The PDK used here is IHP SG13G2 with a modified .lib file: the timing, capacitance and power values were changed, while the .lef, .gds and wire RC files are unchanged. All results below are for the modified .lib, and differ from what the original PDK gives.

===== src/rtl/pe_ser_pkg.sv =====
// Shared constants and helpers for the PE row serializer.
// The lane mux selects lane k with sel = 31-k.
package pe_ser_pkg;

  localparam int LANES = 32;
  localparam int SEL_W = 5;
  localparam int CNT_W = 6;

  typedef logic [SEL_W-1:0] sel_t;
  typedef logic [CNT_W-1:0] cnt_t;

  function automatic sel_t lane2sel(input sel_t k);
    return SEL_W'(LANES - 1) - k;
  endfunction

  // Counts above a full row are saturated to a full row.
  function automatic cnt_t clamp_cnt(input cnt_t c);
    return (c > CNT_W'(LANES)) ? CNT_W'(LANES) : c;
  endfunction

endpackage


===== src/rtl/pe_row_buf.sv =====
// One ping-pong entry: a captured row, its lane count and an occupancy flag.
// Load and free never target the same entry in one cycle.
module pe_row_buf
  import pe_ser_pkg::*;
#(
  parameter int WIDTH = 16
) (
  input  logic                   clk,
  input  logic                   rst,
  input  logic                   load_i,
  input  logic                   free_i,
  input  logic [WIDTH*LANES-1:0] data_i,
  input  logic [CNT_W-1:0]       cnt_i,
  output logic [WIDTH*LANES-1:0] data_o,
  output logic [CNT_W-1:0]       cnt_o,
  output logic                   full_o
);

  logic [WIDTH*LANES-1:0] data_q, data_d;
  logic [CNT_W-1:0]       cnt_q, cnt_d;
  logic                   full_q, full_d;

  always_comb begin
    data_d = data_q;
    cnt_d  = cnt_q;
    full_d = full_q;
    if (free_i) begin
      full_d = 1'b0;
    end
    if (load_i) begin
      data_d = data_i;
      cnt_d  = cnt_i;
      full_d = 1'b1;
    end
  end

  always_ff @(posedge clk) begin
    if (rst) begin
      data_q <= '0;
      cnt_q  <= '0;
      full_q <= 1'b0;
    end else begin
      data_q <= data_d;
      cnt_q  <= cnt_d;
      full_q <= full_d;
    end
  end

  assign data_o = data_q;
  assign cnt_o  = cnt_q;
  assign full_o = full_q;

endmodule


===== src/rtl/pe_row_serializer.sv =====
// Streams whole rows lane-by-lane into the 32:1 PE lane mux, double-buffering
// so the next row loads while the current one is emitted.
module pe_row_serializer
  import pe_ser_pkg::*;
#(
  parameter int WIDTH = 16
) (
  input  logic                   clk,
  input  logic                   rst,
  input  logic                   in_valid,
  output logic                   in_ready,
  input  logic [WIDTH*LANES-1:0] in_data,
  input  logic [CNT_W-1:0]       in_count,
  output logic [WIDTH*LANES-1:0] mux_in,
  output logic [SEL_W-1:0]       mux_sel,
  output logic                   out_valid,
  input  logic                   out_ready,
  output logic                   out_last,
  output logic                   busy
);

  logic                   wrPtr_q, wrPtr_d;
  logic                   rdPtr_q, rdPtr_d;
  logic [SEL_W-1:0]       idx_q, idx_d;

  logic [1:0]             full;
  logic [1:0]             loadVec;
  logic [1:0]             freeVec;
  logic [WIDTH*LANES-1:0] rowData [2];
  logic [CNT_W-1:0]       rowCnt  [2];

  logic [CNT_W-1:0]       cntClamped;
  logic [CNT_W-1:0]       curCnt;
  logic                   accept;
  logic                   loadRow;
  logic                   beat;
  logic                   atLast;
  logic                   lastBeat;

  // in_ready depends only on registered state (and reset), never on out_ready.
  assign in_ready   = !rst && !full[wrPtr_q];
  assign accept     = in_valid && in_ready;
  assign cntClamped = clamp_cnt(in_count);
  assign loadRow    = accept && (cntClamped != '0);
  assign loadVec    = {loadRow && wrPtr_q, loadRow && !wrPtr_q};

  assign curCnt    = rowCnt[rdPtr_q];
  assign atLast    = ({1'b0, idx_q} == (curCnt - CNT_W'(1)));
  assign out_valid = !rst && full[rdPtr_q];
  assign out_last  = out_valid && atLast;
  assign beat      = out_valid && out_ready;
  assign lastBeat  = beat && atLast;
  assign freeVec   = {lastBeat && rdPtr_q, lastBeat && !rdPtr_q};

  assign mux_in  = rowData[rdPtr_q];
  assign mux_sel = lane2sel(idx_q);
  assign busy    = |full;

  for (genvar g = 0; g < 2; g++) begin : gBuf
    pe_row_buf #(
      .WIDTH(WIDTH)
    ) uBuf (
      .clk    (clk),
      .rst    (rst),
      .load_i (loadVec[g]),
      .free_i (freeVec[g]),
      .data_i (in_data),
      .cnt_i  (cntClamped),
      .data_o (rowData[g]),
      .cnt_o  (rowCnt[g]),
      .full_o (full[g])
    );
  end

  always_comb begin
    wrPtr_d = wrPtr_q;
    rdPtr_d = rdPtr_q;
    idx_d   = idx_q;
    if (loadRow) begin
      wrPtr_d = !wrPtr_q;
    end
    if (lastBeat) begin
      idx_d   = '0;
      rdPtr_d = !rdPtr_q;
    end else if (beat) begin
      idx_d = idx_q + SEL_W'(1);
    end
  end

  always_ff @(posedge clk) begin
    if (rst) begin
      wrPtr_q <= 1'b0;
      rdPtr_q <= 1'b0;
      idx_q   <= '0;
    end else begin
      wrPtr_q <= wrPtr_d;
      rdPtr_q <= rdPtr_d;
      idx_q   <= idx_d;
    end
  end

endmodule


===== config.mk =====
export PLATFORM = ihp-sg13g2
export DESIGN_NAME = pe_row_serializer
export DESIGN_NICKNAME = d
export VERILOG_FILES = /design/src/rtl/pe_ser_pkg.sv /design/src/rtl/pe_row_buf.sv /design/src/rtl/pe_row_serializer.sv
export SDC_FILE = /design/constraint.sdc
export NUM_CORES = 2
export LEC_CHECK = 0
export BUFFER_PORTS_ARGS = -buffer_cell sg13g2_buf_2
export CAP_MARGIN = 20
export CORE_ASPECT_RATIO = 1.75
export CORE_MARGIN = 20
export CORE_UTILIZATION = 51
export CTS_CLUSTER_SIZE = 5
export DETAILED_ROUTE_END_ITERATION = 8
export LIB_FILES = /design/modified/sg13g2_stdcell_typ_1p20V_25C.lib
export PLACE_DENSITY = 0.75
export SETUP_SLACK_MARGIN = 0.5
export SYNTH_ARGS = -nofsm -noshare
export SYNTH_HDL_FRONTEND = slang
export SYNTH_HIERARCHICAL = 1
export SYNTH_SLANG_ARGS = --single-unit

===== constraint.sdc =====
create_clock -name clk -period 1 [get_ports clk]
set_input_delay 0.05 -clock clk [delete_from_list [all_inputs] [get_ports clk]]
set_output_delay 0.05 -clock clk [all_outputs]
set_load 0.005 [all_outputs]

===== ihp-sg13g2_excerpts/config.mk =====
# Excerpt of ihp-sg13g2/config.mk
# The design's config.mk overrides what is set with ?=.
export DONT_USE_CELLS += \
sg13g2_lgcp_1 \
sg13g2_sighold \
sg13g2_slgcp_1 \
sg13g2_dfrbp_2
export CORE_MARGIN ?= 17.5
export PLACE_DENSITY ?= 0.65
export MIN_ROUTING_LAYER    ?= Metal2
export MAX_ROUTING_LAYER    ?= Metal5

===== ihp-sg13g2_excerpts/tech.lef =====
# Excerpt of ihp-sg13g2/lef/sg13g2_tech.lef
LAYER Metal1
  TYPE ROUTING ;
  DIRECTION HORIZONTAL ;
  PITCH 0.42 ;
  WIDTH 0.16 ;
END Metal1
LAYER Metal2
  TYPE ROUTING ;
  DIRECTION VERTICAL ;
  PITCH 0.48 ;
  WIDTH 0.20 ;
END Metal2
LAYER Metal3
  TYPE ROUTING ;
  DIRECTION HORIZONTAL ;
  PITCH 0.42 ;
  WIDTH 0.20 ;
END Metal3
LAYER Metal4
  TYPE ROUTING ;
  DIRECTION VERTICAL ;
  PITCH 0.48 ;
  WIDTH 0.20 ;
END Metal4
LAYER Metal5
  TYPE ROUTING ;
  DIRECTION HORIZONTAL ;
  PITCH 0.42 ;
  WIDTH 0.20 ;
END Metal5
# Excerpt of ihp-sg13g2/lef/sg13g2_stdcell.lef
SITE CoreSite
  CLASS CORE ;
  SIZE 0.48 BY 3.78 ;
END CoreSite

===== ihp-sg13g2_excerpts/setRC.tcl =====
# Excerpt of ihp-sg13g2/setRC.tcl
# Resistance in kohm and capacitance in pF, per um of wire. Final timing uses extracted values instead.
set_layer_rc -layer Metal2 -resistance 2.53519E-03 -capacitance 1.69121E-04
set_layer_rc -layer Metal3 -resistance 1.54329E-03 -capacitance 1.82832E-04
set_layer_rc -layer Metal4 -resistance 6.31424E-04 -capacitance 1.66454E-04
set_layer_rc -layer Metal5 -resistance 6.84051E-04 -capacitance 8.57431E-05
set_wire_rc -signal -resistance 2.07259E-03 -capacitance 1.73072E-04
set_wire_rc -clock -resistance 2.48603E-03 -capacitance 1.44812E-04

===== ihp-sg13g2_excerpts/modified/cells.lib =====
/* modified .lib (not the original values) */
/* An excerpt, not the whole library; the values are the modified ones that the flow read. It holds,
   for a selection of cell families, the type with the most instances after synthesis. It also
   covers part of the worst setup path after layout. Some of that path's arcs have their delay
   table, with only the index points near the path's slews and loads. Of an arc's conditions, only
   those that set its delay on the path are kept. Further tables are examples, with their first few
   index points only. Everything else is left out. */
/* /design/modified/sg13g2_stdcell_typ_1p20V_25C.lib (modified) */
library (sg13g2_stdcell_typ_1p20V_25C) {
  delay_model : table_lookup;
  capacitive_load_unit (1,pf);
  leakage_power_unit : "1pW";
  time_unit : "1ns";
  voltage_unit : "1V";
  input_threshold_pct_fall : 50;
  input_threshold_pct_rise : 50;
  nom_voltage : 1.2;
  output_threshold_pct_fall : 50;
  output_threshold_pct_rise : 50;
  slew_lower_threshold_pct_fall : 20;
  slew_lower_threshold_pct_rise : 20;
  slew_upper_threshold_pct_fall : 80;
  slew_upper_threshold_pct_rise : 80;
  power_lut_template (POWER_7x7ds1) {
    variable_1 : input_transition_time;
    variable_2 : total_output_net_capacitance;
  }
  lu_table_template (TIMING_DELAY_7x7ds1) {
    variable_1 : input_net_transition;
    variable_2 : total_output_net_capacitance;
  }
  power_lut_template (passive_POWER_7x1ds1) {
    variable_1 : input_transition_time;
  }
  cell (sg13g2_a21o_1) {
    area : 12.7008;
    pin (X) {
      direction : "output";
      function : "((A1*A2)+B1)";
      timing () {
        related_pin : "A1";
        timing_sense : positive_unate;
        timing_type : combinational;
        when : "!B1";
        cell_fall (TIMING_DELAY_7x7ds1) {
          index_1 ("0.0186, 0.0966");
          index_2 ("0.001, 0.0234");
          values ( \
            "0.0524578, 0.0887319", \
            "0.069491, 0.106151" \
          );
        }
      }
    }
    pin (A1) {
      direction : "input";
      capacitance : 0.00236429;
      rise_capacitance : 0.00235768;
      fall_capacitance : 0.00237092;
    }
    pin (A2) {
      direction : "input";
      capacitance : 0.00244239;
      rise_capacitance : 0.00248071;
      fall_capacitance : 0.00240405;
    }
    pin (B1) {
      direction : "input";
      capacitance : 0.00228952;
      rise_capacitance : 0.00234549;
      fall_capacitance : 0.00223356;
    }
  }
  cell (sg13g2_a21oi_2) {
    area : 14.5152;
    cell_leakage_power : 192.315;
    pin (Y) {
      direction : "output";
      function : "!((A1*A2)+B1)";
      internal_power () {
        related_pin : "B1";
        rise_power (POWER_7x7ds1) {
          index_1 ("0.0186, 0.0966");
          index_2 ("0.001, 0.0468, 0.078");
          values ( \
            "0.00535066, 0.00658161, 0.00648128", \
            "0.00533412, 0.00604918, 0.00598542" \
          );
        }
      }
    }
    pin (A1) {
      direction : "input";
      capacitance : 0.00505734;
      rise_capacitance : 0.00500956;
      fall_capacitance : 0.00510513;
    }
    pin (A2) {
      direction : "input";
      capacitance : 0.00528984;
      rise_capacitance : 0.00536908;
      fall_capacitance : 0.0052106;
    }
    pin (B1) {
      direction : "input";
      capacitance : 0.0049069;
      rise_capacitance : 0.00503004;
      fall_capacitance : 0.00478375;
    }
  }
  cell (sg13g2_and2_1) {
    area : 9.072;
    cell_leakage_power : 103.208;
    pin (X) {
      direction : "output";
      function : "(A*B)";
    }
    pin (A) {
      direction : "input";
      capacitance : 0.00195777;
      rise_capacitance : 0.00195916;
      fall_capacitance : 0.00195637;
    }
    pin (B) {
      direction : "input";
      capacitance : 0.00195281;
      rise_capacitance : 0.00199391;
      fall_capacitance : 0.00191171;
    }
  }
  cell (sg13g2_and3_1) {
    area : 12.7008;
    pin (X) {
      direction : "output";
      function : "(A*B*C)";
      timing () {
        related_pin : "A";
        timing_sense : positive_unate;
        timing_type : combinational;
        cell_rise (TIMING_DELAY_7x7ds1) {
          index_1 ("0.0186, 0.0966, 0.174");
          index_2 ("0.001, 0.0234");
          values ( \
            "0.0773143, 0.142337", \
            "0.104662, 0.170123", \
            "0.12457, 0.191352" \
          );
        }
      }
    }
    pin (A) {
      direction : "input";
      capacitance : 0.0019525;
      rise_capacitance : 0.00194702;
      fall_capacitance : 0.00195798;
    }
    pin (B) {
      direction : "input";
      capacitance : 0.0019361;
      rise_capacitance : 0.00196853;
      fall_capacitance : 0.00190366;
    }
    pin (C) {
      direction : "input";
      capacitance : 0.00194231;
      rise_capacitance : 0.00198399;
      fall_capacitance : 0.00190063;
    }
  }
  cell (sg13g2_buf_8) {
    area : 23.5872;
    cell_leakage_power : 734.251;
    pin (X) {
      direction : "output";
      function : "A";
      timing () {
        related_pin : "A";
        timing_sense : positive_unate;
        timing_type : combinational;
        cell_rise (TIMING_DELAY_7x7ds1) {
          index_1 ("0.0186, 0.0966, 0.174");
          index_2 ("0.001, 0.1872");
          values ( \
            "0.0419028, 0.0965332", \
            "0.0702589, 0.125771", \
            "0.088707, 0.145692" \
          );
        }
      }
    }
    pin (A) {
      direction : "input";
      capacitance : 0.00668131;
      rise_capacitance : 0.0067929;
      fall_capacitance : 0.00656972;
    }
  }
  cell (sg13g2_dfrbpq_1) {
    area : 48.9888;
    cell_leakage_power : 587.093;
    pin (Q) {
      direction : "output";
      function : "IQ";
    }
    pin (CLK) {
      direction : "input";
      capacitance : 0.00271429;
      rise_capacitance : 0.00290996;
      fall_capacitance : 0.002486;
      internal_power () {
        rise_power (passive_POWER_7x1ds1) {
          index_1 ("0.0186, 0.0966");
          values ( \
            "0.0150236, 0.0144983" \
          );
        }
      }
    }
    pin (D) {
      direction : "input";
      capacitance : 0.00139123;
      rise_capacitance : 0.00138134;
      fall_capacitance : 0.00140113;
    }
    pin (RESET_B) {
      direction : "input";
      capacitance : 0.00498493;
      rise_capacitance : 0.00499466;
      fall_capacitance : 0.00497681;
    }
    ff (IQ,IQN) {
      clear : "RESET_B'";
      clocked_on : "CLK";
      next_state : "D";
    }
  }
  cell (sg13g2_dfrbpq_2) {
    area : 50.8032;
    pin (Q) {
      direction : "output";
      function : "IQ";
      timing () {
        related_pin : "CLK";
        timing_sense : non_unate;
        timing_type : rising_edge;
        cell_rise (TIMING_DELAY_7x7ds1) {
          index_1 ("0.0186, 0.0966");
          index_2 ("0.001, 0.0468");
          values ( \
            "0.177528, 0.2536", \
            "0.21733, 0.293392" \
          );
        }
      }
    }
    pin (CLK) {
      direction : "input";
      capacitance : 0.00272348;
      rise_capacitance : 0.00291949;
      fall_capacitance : 0.0024948;
    }
    pin (D) {
      direction : "input";
      capacitance : 0.00139481;
      rise_capacitance : 0.00138506;
      fall_capacitance : 0.00140458;
    }
    pin (RESET_B) {
      direction : "input";
      capacitance : 0.00502811;
      rise_capacitance : 0.00503826;
      fall_capacitance : 0.00501965;
    }
    ff (IQ,IQN) {
      clear : "RESET_B'";
      clocked_on : "CLK";
      next_state : "D";
    }
  }
  cell (sg13g2_inv_1) {
    area : 5.4432;
    cell_leakage_power : 48.5125;
    pin (Y) {
      direction : "output";
      function : "!(A)";
      timing () {
        related_pin : "A";
        timing_sense : negative_unate;
        timing_type : combinational;
        cell_rise (TIMING_DELAY_7x7ds1) {
          index_1 ("0.0186, 0.0966");
          index_2 ("0.001, 0.0234");
          values ( \
            "0.0189195, 0.0781051", \
            "0.0366467, 0.117189" \
          );
        }
      }
    }
    pin (A) {
      direction : "input";
      capacitance : 0.00223661;
      rise_capacitance : 0.00227698;
      fall_capacitance : 0.00219625;
    }
  }
  cell (sg13g2_mux2_1) {
    area : 18.144;
    cell_leakage_power : 184.754;
    pin (X) {
      direction : "output";
      function : "(!S*A0)+(S*A1)";
      timing () {
        related_pin : "A0";
        timing_sense : positive_unate;
        timing_type : combinational;
        cell_rise (TIMING_DELAY_7x7ds1) {
          index_1 ("0.0186, 0.0966");
          index_2 ("0.001, 0.0234, 0.039");
          values ( \
            "0.0482127, 0.0913093, 0.118398", \
            "0.0698852, 0.113185, 0.140333" \
          );
        }
      }
      internal_power () {
        related_pin : "S";
        rise_power (POWER_7x7ds1) {
          index_1 ("0.0186, 0.0966, 0.174");
          index_2 ("0.001, 0.0234, 0.039");
          values ( \
            "0.00789679, 0.00822791, 0.00825184", \
            "0.00781732, 0.00813166, 0.00818246", \
            "0.00779018, 0.00804292, 0.00809651" \
          );
        }
      }
    }
    pin (A0) {
      direction : "input";
      capacitance : 0.00294738;
      rise_capacitance : 0.00299239;
      fall_capacitance : 0.00290236;
    }
    pin (A1) {
      direction : "input";
      capacitance : 0.00305769;
      rise_capacitance : 0.00310251;
      fall_capacitance : 0.00301286;
    }
    pin (S) {
      direction : "input";
      capacitance : 0.00535333;
      rise_capacitance : 0.00540239;
      fall_capacitance : 0.00530427;
    }
  }
  cell (sg13g2_nand2_1) {
    area : 7.2576;
    cell_leakage_power : 62.5591;
    pin (Y) {
      direction : "output";
      function : "!(A*B)";
    }
    pin (A) {
      direction : "input";
      capacitance : 0.00271277;
      rise_capacitance : 0.00275198;
      fall_capacitance : 0.00267357;
    }
    pin (B) {
      direction : "input";
      capacitance : 0.00279943;
      rise_capacitance : 0.00291027;
      fall_capacitance : 0.00268859;
    }
  }
  cell (sg13g2_nand2b_1) {
    area : 9.072;
    pin (Y) {
      direction : "output";
      function : "!(!A_N*B)";
      timing () {
        related_pin : "B";
        timing_sense : negative_unate;
        timing_type : combinational;
        cell_fall (TIMING_DELAY_7x7ds1) {
          index_1 ("0.0186, 0.0966");
          index_2 ("0.001, 0.0234");
          values ( \
            "0.0333128, 0.116605", \
            "0.0538288, 0.14781" \
          );
        }
      }
    }
    pin (A_N) {
      direction : "input";
      capacitance : 0.00210765;
      rise_capacitance : 0.00213577;
      fall_capacitance : 0.00207952;
    }
    pin (B) {
      direction : "input";
      capacitance : 0.00284385;
      rise_capacitance : 0.00295509;
      fall_capacitance : 0.00273262;
    }
  }
  cell (sg13g2_nor2_1) {
    area : 7.2576;
    cell_leakage_power : 110.288;
    pin (Y) {
      direction : "output";
      function : "!(A+B)";
      timing () {
        related_pin : "A";
        timing_sense : negative_unate;
        timing_type : combinational;
        cell_rise (TIMING_DELAY_7x7ds1) {
          index_1 ("0.0186, 0.0966");
          index_2 ("0.001, 0.0234");
          values ( \
            "0.0243298, 0.100292", \
            "0.0380541, 0.118343" \
          );
        }
      }
    }
    pin (A) {
      direction : "input";
      capacitance : 0.0026758;
      rise_capacitance : 0.00265072;
      fall_capacitance : 0.00270088;
    }
    pin (B) {
      direction : "input";
      capacitance : 0.00256877;
      rise_capacitance : 0.00263364;
      fall_capacitance : 0.0025039;
    }
  }
  cell (sg13g2_o21ai_1) {
    area : 9.072;
    cell_leakage_power : 101.312;
    pin (Y) {
      direction : "output";
      function : "!((A1+A2)*B1)";
      timing () {
        related_pin : "A1";
        timing_sense : negative_unate;
        timing_type : combinational;
        cell_rise (TIMING_DELAY_7x7ds1) {
          index_1 ("0.0186, 0.0966, 0.174");
          index_2 ("0.001, 0.0234");
          values ( \
            "0.043447, 0.145358", \
            "0.0619764, 0.166421", \
            "0.0740246, 0.184447" \
          );
        }
      }
    }
    pin (A1) {
      direction : "input";
      capacitance : 0.00323669;
      rise_capacitance : 0.00332561;
      fall_capacitance : 0.00314776;
    }
    pin (A2) {
      direction : "input";
      capacitance : 0.00320698;
      rise_capacitance : 0.00338644;
      fall_capacitance : 0.00302751;
    }
    pin (B1) {
      direction : "input";
      capacitance : 0.00308124;
      rise_capacitance : 0.00316764;
      fall_capacitance : 0.00299485;
    }
  }
  cell (sg13g2_or2_1) {
    area : 9.072;
    cell_leakage_power : 108.001;
    pin (X) {
      direction : "output";
      function : "(A+B)";
      timing () {
        related_pin : "B";
        timing_sense : positive_unate;
        timing_type : combinational;
        cell_fall (TIMING_DELAY_7x7ds1) {
          index_1 ("0.0186, 0.0966, 0.174");
          index_2 ("0.001, 0.0234");
          values ( \
            "0.073974, 0.129684", \
            "0.10146, 0.157914", \
            "0.120955, 0.178711" \
          );
        }
      }
    }
    pin (A) {
      direction : "input";
      capacitance : 0.00207375;
      rise_capacitance : 0.00206581;
      fall_capacitance : 0.00208168;
    }
    pin (B) {
      direction : "input";
      capacitance : 0.00192958;
      rise_capacitance : 0.00197313;
      fall_capacitance : 0.00188603;
    }
  }
  cell (sg13g2_tiehi) {
    area : 7.2576;
    cell_leakage_power : 73.1633;
    pin (L_HI) {
      direction : "output";
      function : "1";
    }
  }
  cell (sg13g2_xnor2_1) {
    area : 14.5152;
    cell_leakage_power : 259.04;
    pin (Y) {
      direction : "output";
      function : "!(A^B)";
      timing () {
        related_pin : "A";
        timing_sense : non_unate;
        timing_type : combinational;
        cell_rise (TIMING_DELAY_7x7ds1) {
          index_1 ("0.0186, 0.0966, 0.174");
          index_2 ("0.001, 0.0234");
          values ( \
            "0.0348135, 0.119306", \
            "0.0524402, 0.139893", \
            "0.0633902, 0.157675" \
          );
        }
      }
    }
    pin (A) {
      direction : "input";
      capacitance : 0.00449743;
      rise_capacitance : 0.00452398;
      fall_capacitance : 0.00447088;
    }
    pin (B) {
      direction : "input";
      capacitance : 0.00407065;
      rise_capacitance : 0.00408769;
      fall_capacitance : 0.00405361;
    }
  }
}

Results with the modified .lib:
; Use of the excerpt's cells after synthesis
[synth_cell_usage]
columns = lib_cell, count, area_um2
row1 = dfrbpq_1, 1045, 51193.3
row2 = nand2_1, 1043, 7569.7
row3 = nand2b_1, 1042, 9453.0
row4 = a21oi_2, 560, 8128.5
row5 = mux2_1, 521, 9453.0
row6 = buf_8, 137, 3231.4
row7 = inv_1, 10, 54.4
row8 = nor2_1, 9, 65.3
row9 = xnor2_1, 8, 116.1
row10 = and2_1, 5, 45.4
row11 = or2_1, 5, 45.4
row12 = o21ai_1, 4, 36.3
row13 = tiehi, 3, 21.8
row14 = a21o_1, 2, 25.4
row15 = and3_1, 1, 12.7
row16 = other types (14), 797, 10206.0
row17 = all cells, 5192, 99657.7

; Slew, load and delay along the final worst setup path
; Loads are pin plus wire capacitance. Wire resistance can move a delay away from a plain table lookup.
[layout_launch]
path_type = reg-to-reg
launch_clock_arrival_ns = 0.2871
[layout_path_arcs]
columns = lib_cell, arc, edges, wire_delay_in_ns, input_transition_ns, fanout, load_cap_pF, arc_delay_ns
row1 = dfrbpq_2, CLK -> Q, rise -> rise, 0.0000, 0.0161, 5, 0.0280, 0.2207
row2 = buf_8, A -> X, rise -> rise, 0.0005, 0.0721, 8, 0.0362, 0.0716
row3 = nand2b_1, B -> Y, rise -> fall, 0.0005, 0.0244, 2, 0.0072, 0.0580
row4 = or2_1, B -> X, fall -> fall, 0.0001, 0.0483, 2, 0.0137, 0.1161
row5 = a21o_1, A1 -> X, fall -> fall, 0.0001, 0.0503, 1, 0.0050, 0.0658
row6 = a221oi_1, B1 -> Y, fall -> rise, 0.0000, 0.0185, 2, 0.0072, 0.0861
row7 = buf_1, A -> X, rise -> rise, 0.0001, 0.0880, 1, 0.0028, 0.0636
row8 = buf_1, A -> X, rise -> rise, 0.0000, 0.0183, 1, 0.0026, 0.0407
row9 = buf_1, A -> X, rise -> rise, 0.0000, 0.0155, 1, 0.0042, 0.0433
row10 = buf_1, A -> X, rise -> rise, 0.0000, 0.0199, 1, 0.0047, 0.0458
row11 = buf_1, A -> X, rise -> rise, 0.0001, 0.0214, 1, 0.0054, 0.0478
row12 = buf_2, A -> X, rise -> rise, 0.0001, 0.0234, 1, 0.0064, 0.0500
row13 = and3_1, A -> X, rise -> rise, 0.0001, 0.0187, 4, 0.0113, 0.1072
row14 = and2_1, A -> X, rise -> rise, 0.0001, 0.0533, 1, 0.0045, 0.0787
row15 = nand2b_1, A_N -> Y, rise -> rise, 0.0000, 0.0279, 1, 0.0083, 0.0681
row16 = a21oi_2, A2 -> Y, rise -> fall, 0.0001, 0.0427, 1, 0.0046, 0.0326
[layout_path_end]
t_arrival_ns = 1.4849
t_required_ns = 1.1644
slack_ns = -0.3205

Results with the modified .lib:
==> flow_summary.rst <==
.. list-table::
   :header-rows: 1

   * - Metric
     - Value
   * - Crit share post-route
     - 132.1%
   * - Worst setup path startpoint
     - rdPtr_q
   * - Fraction of the yosys area taken by sequential cells
     - 51.37%
   * - Count of antenna-violating nets left after detailed routing
     - 0
   * - Final worst path period need
     - 1.321 ns
   * - Final total negative setup slack
     - -160.17 ns
   * - Tapcells
     - 0
   * - Total power
     - 133.5 mW
   * - Worst R2R Start
     - rdPtr_q
   * - Post-synth top flop
     - sg13g2_dfrbpq_1
   * - Area inside the core boundary
     - 192900 sq um
   * - Most frequent cell after synthesis
     - sg13g2_dfrbpq_1
   * - Routability Congestion
     - 0.7056
   * - CTS buffer count
     - 258
   * - VDD IR max
     - 26.94 mV
   * - Required time of the critical path
     - 1.16 ns
   * - Pwr Density
     - 929.9 nW/um^2
   * - R2R Path End
     - gBuf[1].uBuf/full_o
   * - GRT Util Overall
     - 14.56%
   * - Via count of the first global-routing pass
     - 48495
   * - Cell row count
     - 153
   * - Router iterations before antenna repair
     - 6
   * - Wire length on Metal2
     - 148.6 mm
   * - Bufs on Longest Clock Path
     - 4
   * - Largest net degree at the start of global routing
     - 17
   * - Final-layout fill cell count
     - 7160
   * - Data arrival time of the critical path
     - 1.48 ns
   * - Worst-case hold slack
     - 0.04320 ns
   * - Ratio of cells with drive above 1 in the final layout
     - 32.32%
   * - DR DRC count
     - 0
   * - Post-synthesis sequential element count
     - 1045
   * - First-pass GRT wire length
     - 390.1 mm
   * - Endpoint of the worst setup timing path
     - gBuf[1].uBuf/full_o
   * - Synth warn
     - 5
   * - WL Metal3
     - 115.6 mm
   * - Run status
     - complete, but fails checks
   * - Final antenna diode count
     - 0
   * - Pleak
     - 5294 nW
   * - RSZ-0062 raised after global routing
     - true
   * - Register clock-pin slew on the reported worst setup and hold paths
     - 0.02 ns
   * - Initial antenna violation count
     - 0
   * - Final slew viol count
     - 0
   * - Type of the setup path with the least slack
     - reg2reg
   * - Clock latency of the later-clocked register in the worst-skew pair
     - 0.31 ns
   * - Post-detailed-placement half-perimeter wirelength
     - 195.5 mm
   * - Overall routed net length
     - 293.1 mm
   * - Avg WL per Cell
     - 34.38 um
   * - Slew at the pin closest to its max-slew limit
     - 0.1938 ns
   * - Count of endpoints failing setup in the final report
     - 1500
   * - Yosys top cell by area
     - sg13g2_dfrbpq_1
   * - Combined area of all synthesized cells
     - 99660 sq um
   * - X dimension of the die
     - 374.2 um
   * - Sum of Metal4 wire segment lengths after detailed routing
     - 27.18 mm
   * - Synthesized netlist cell count
     - 5192
   * - Setup slack after layout
     - -0.3205 ns
   * - Violation count after the first detailed-route iteration
     - 4268
   * - Starting utilization of the core area
     - 51.65%
   * - Crit end category
     - flop
   * - Largest fanout on the critical path
     - 8
   * - Area growth from synthesis to layout
     - 44.11%
   * - Clock sinks
     - 1045
   * - Grt total ovfl
     - 0
   * - Worst slew margin relative to its limit
     - 92.27%
   * - Largest cells by area after synthesis
     - sg13g2_dfrbpq_1 51%, sg13g2_mux2_1 9.5%, sg13g2_nand2b_1 9.5%
   * - CTS tree
     - built
   * - Number of cells on the worst reg-to-reg path
     - 15
   * - Count of final hold-check violations
     - 0
   * - Die outline area
     - 233800 sq um
   * - CTS H-tree lvls
     - 5
   * - Via count of the routed design
     - 50636
   * - Avg Cell Area, Syn
     - 19.19 sq um
   * - Area used by multi-input combinational logic
     - 41370 sq um
   * - Number of buffers inserted by port buffering
     - 1042
   * - Chip height
     - 624.8 um
   * - CP startpoint kind
     - flop
   * - Vias per cell
     - 5.939
   * - Post-synth top area share
     - 51.37%
   * - Hold-fix buffer count after cts
     - 519
   * - Pins over their fanout limit
     - 1
   * - Clock tree skew after final layout
     - 0.02196 ns
   * - Max-cap check violation count
     - 0
   * - Clock Root Buffer
     - sg13g2_buf_16
   * - Maximum frequency from static timing analysis
     - 757.3 MHz
   * - Net count, final
     - 9024
   * - R2r setup slk
     - -0.32 ns
   * - Commonest cells in the netlist
     - 1045 x sg13g2_dfrbpq_1, 1043 x sg13g2_nand2_1, 1042 x sg13g2_nand2b_1
   * - Ports placed on the boundary
     - 1043
   * - Register area
     - 51200 sq um
   * - Number of distinct library cells after synthesis
     - 29
   * - Violated checks
     - fanout limit, setup timing
   * - Hold crit path type
     - in2reg
## metrics by stage
stage	cell area, sq um	setup slack (ns)	utilization, %	std cells
6_report	143600	-0.3205	74.44	8526
5_1_grt	143600	-0.4516	74.44	8526
4_1_cts	138800	-0.3211	71.95	8475
3_5_place_dp	115500	-0.3667	59.87	7656
3_3_place_gp	115500	-0.2776	59.85	7650
2_1_floorplan	108600	-0.007573	-	6234
## kinds of logic (layout without fill, tap and decap cells)
logic type / Yosys count / count (layout) / share of synthesized area [%]
simple gates: 2127 / 2127 / 17.47
compound gates: 1048 / 1048 / 12.62
flops: 1045 / 1045 / 51.37
mux: 521 / 521 / 9.485
buf+inv: 440 / 2732 / 8.914
xor+xnor: 8 / 8 / 0.1165
other cells: 3 / 1045 / 0.02185
## layout make-up
| type | count | area share [%] |
|---|---|---|
| multi-input cells | 3704 | 28.81 |
| repair buffers | 2438 | 21.55 |
| inverters | 10 | 0.03790 |
| tie cells | 1045 | 5.281 |
| clock buffers | 284 | 8.678 |
| flip-flops and latches | 1045 | 35.65 |
## how the worst min path moves through the flow
stage                       from                       end  slack, ns  cells after the start
floorplan           in_data[509]  gBuf[0].uBuf/data_o[509]       0.13                      2
global placement     in_data[64]   gBuf[0].uBuf/data_o[64]       0.19                      3
detailed placement   in_data[95]   gBuf[0].uBuf/data_o[95]       0.19                      3
CTS                    out_ready                  idx_q[4]      -0.04                      5
global route           out_ready                  idx_q[4]      -0.02                      5
finish                 out_ready                  idx_q[4]       0.04                      5
## critical path, stage by stage, from the launching register on
cell and delay [ns]:
sg13g2_dfrbpq_2 0.22, sg13g2_buf_8 0.07, sg13g2_nand2b_1 0.06, sg13g2_or2_1 0.12, sg13g2_a21o_1 0.07, sg13g2_a221oi_1 0.09
sg13g2_buf_1 0.06, sg13g2_buf_1 0.04, sg13g2_buf_1 0.04, sg13g2_buf_1 0.05, sg13g2_buf_1 0.05, sg13g2_buf_2 0.05
sg13g2_and3_1 0.11, sg13g2_and2_1 0.08, sg13g2_nand2b_1 0.07, sg13g2_a21oi_2 0.03
## what timing repair did
item | CTS | global route
endpoints found under the setup margin | 1566 | 1566
pin swaps | 6 | 72
gates resized for setup | 319 | 493
hold endpoints to repair | 1041 | 1
gates cloned | 0 | 0
setup buffers | 16 | 51
## report_power, final
part | internal [mW] | switching, mW
Clock | 29.0 | 14.9
Combinational | 4.24 | 4.90
Sequential | 79.9 | 0.577
Total | 113 | 20.4
## per-layer routing
layer	up-vias	GRT usage (%)	share of wire (%)
Metal4	140	1.623	9.3
Metal3	3020	21.24	39
Metal2	23803	36.76	51
Metal1	23673	-	-
Metal5	-	0.1321	0.59
## sequential cells by signal (all words and copies together), names as in the netlist
signal	flops
idx_q	5
rdPtr_q	1
gBuf.uBuf/full_o	2
gBuf.uBuf/cnt_o	12
gBuf.uBuf/data_o	1024
wrPtr_q	1
## placed cells by master (no fill, tap or decap), drive strengths merged, types with 9 or more instances in the layout
master / instances
mux2: 521
nand2b: 1042
dfrbpq: 1045
dlygate4sd3: 519
inv: 10
buf: 2203
tiehi: 1045
nor2: 9
a21oi: 1039
nand2: 1043
Note: power is estimated with default switching activity, not from simulation.
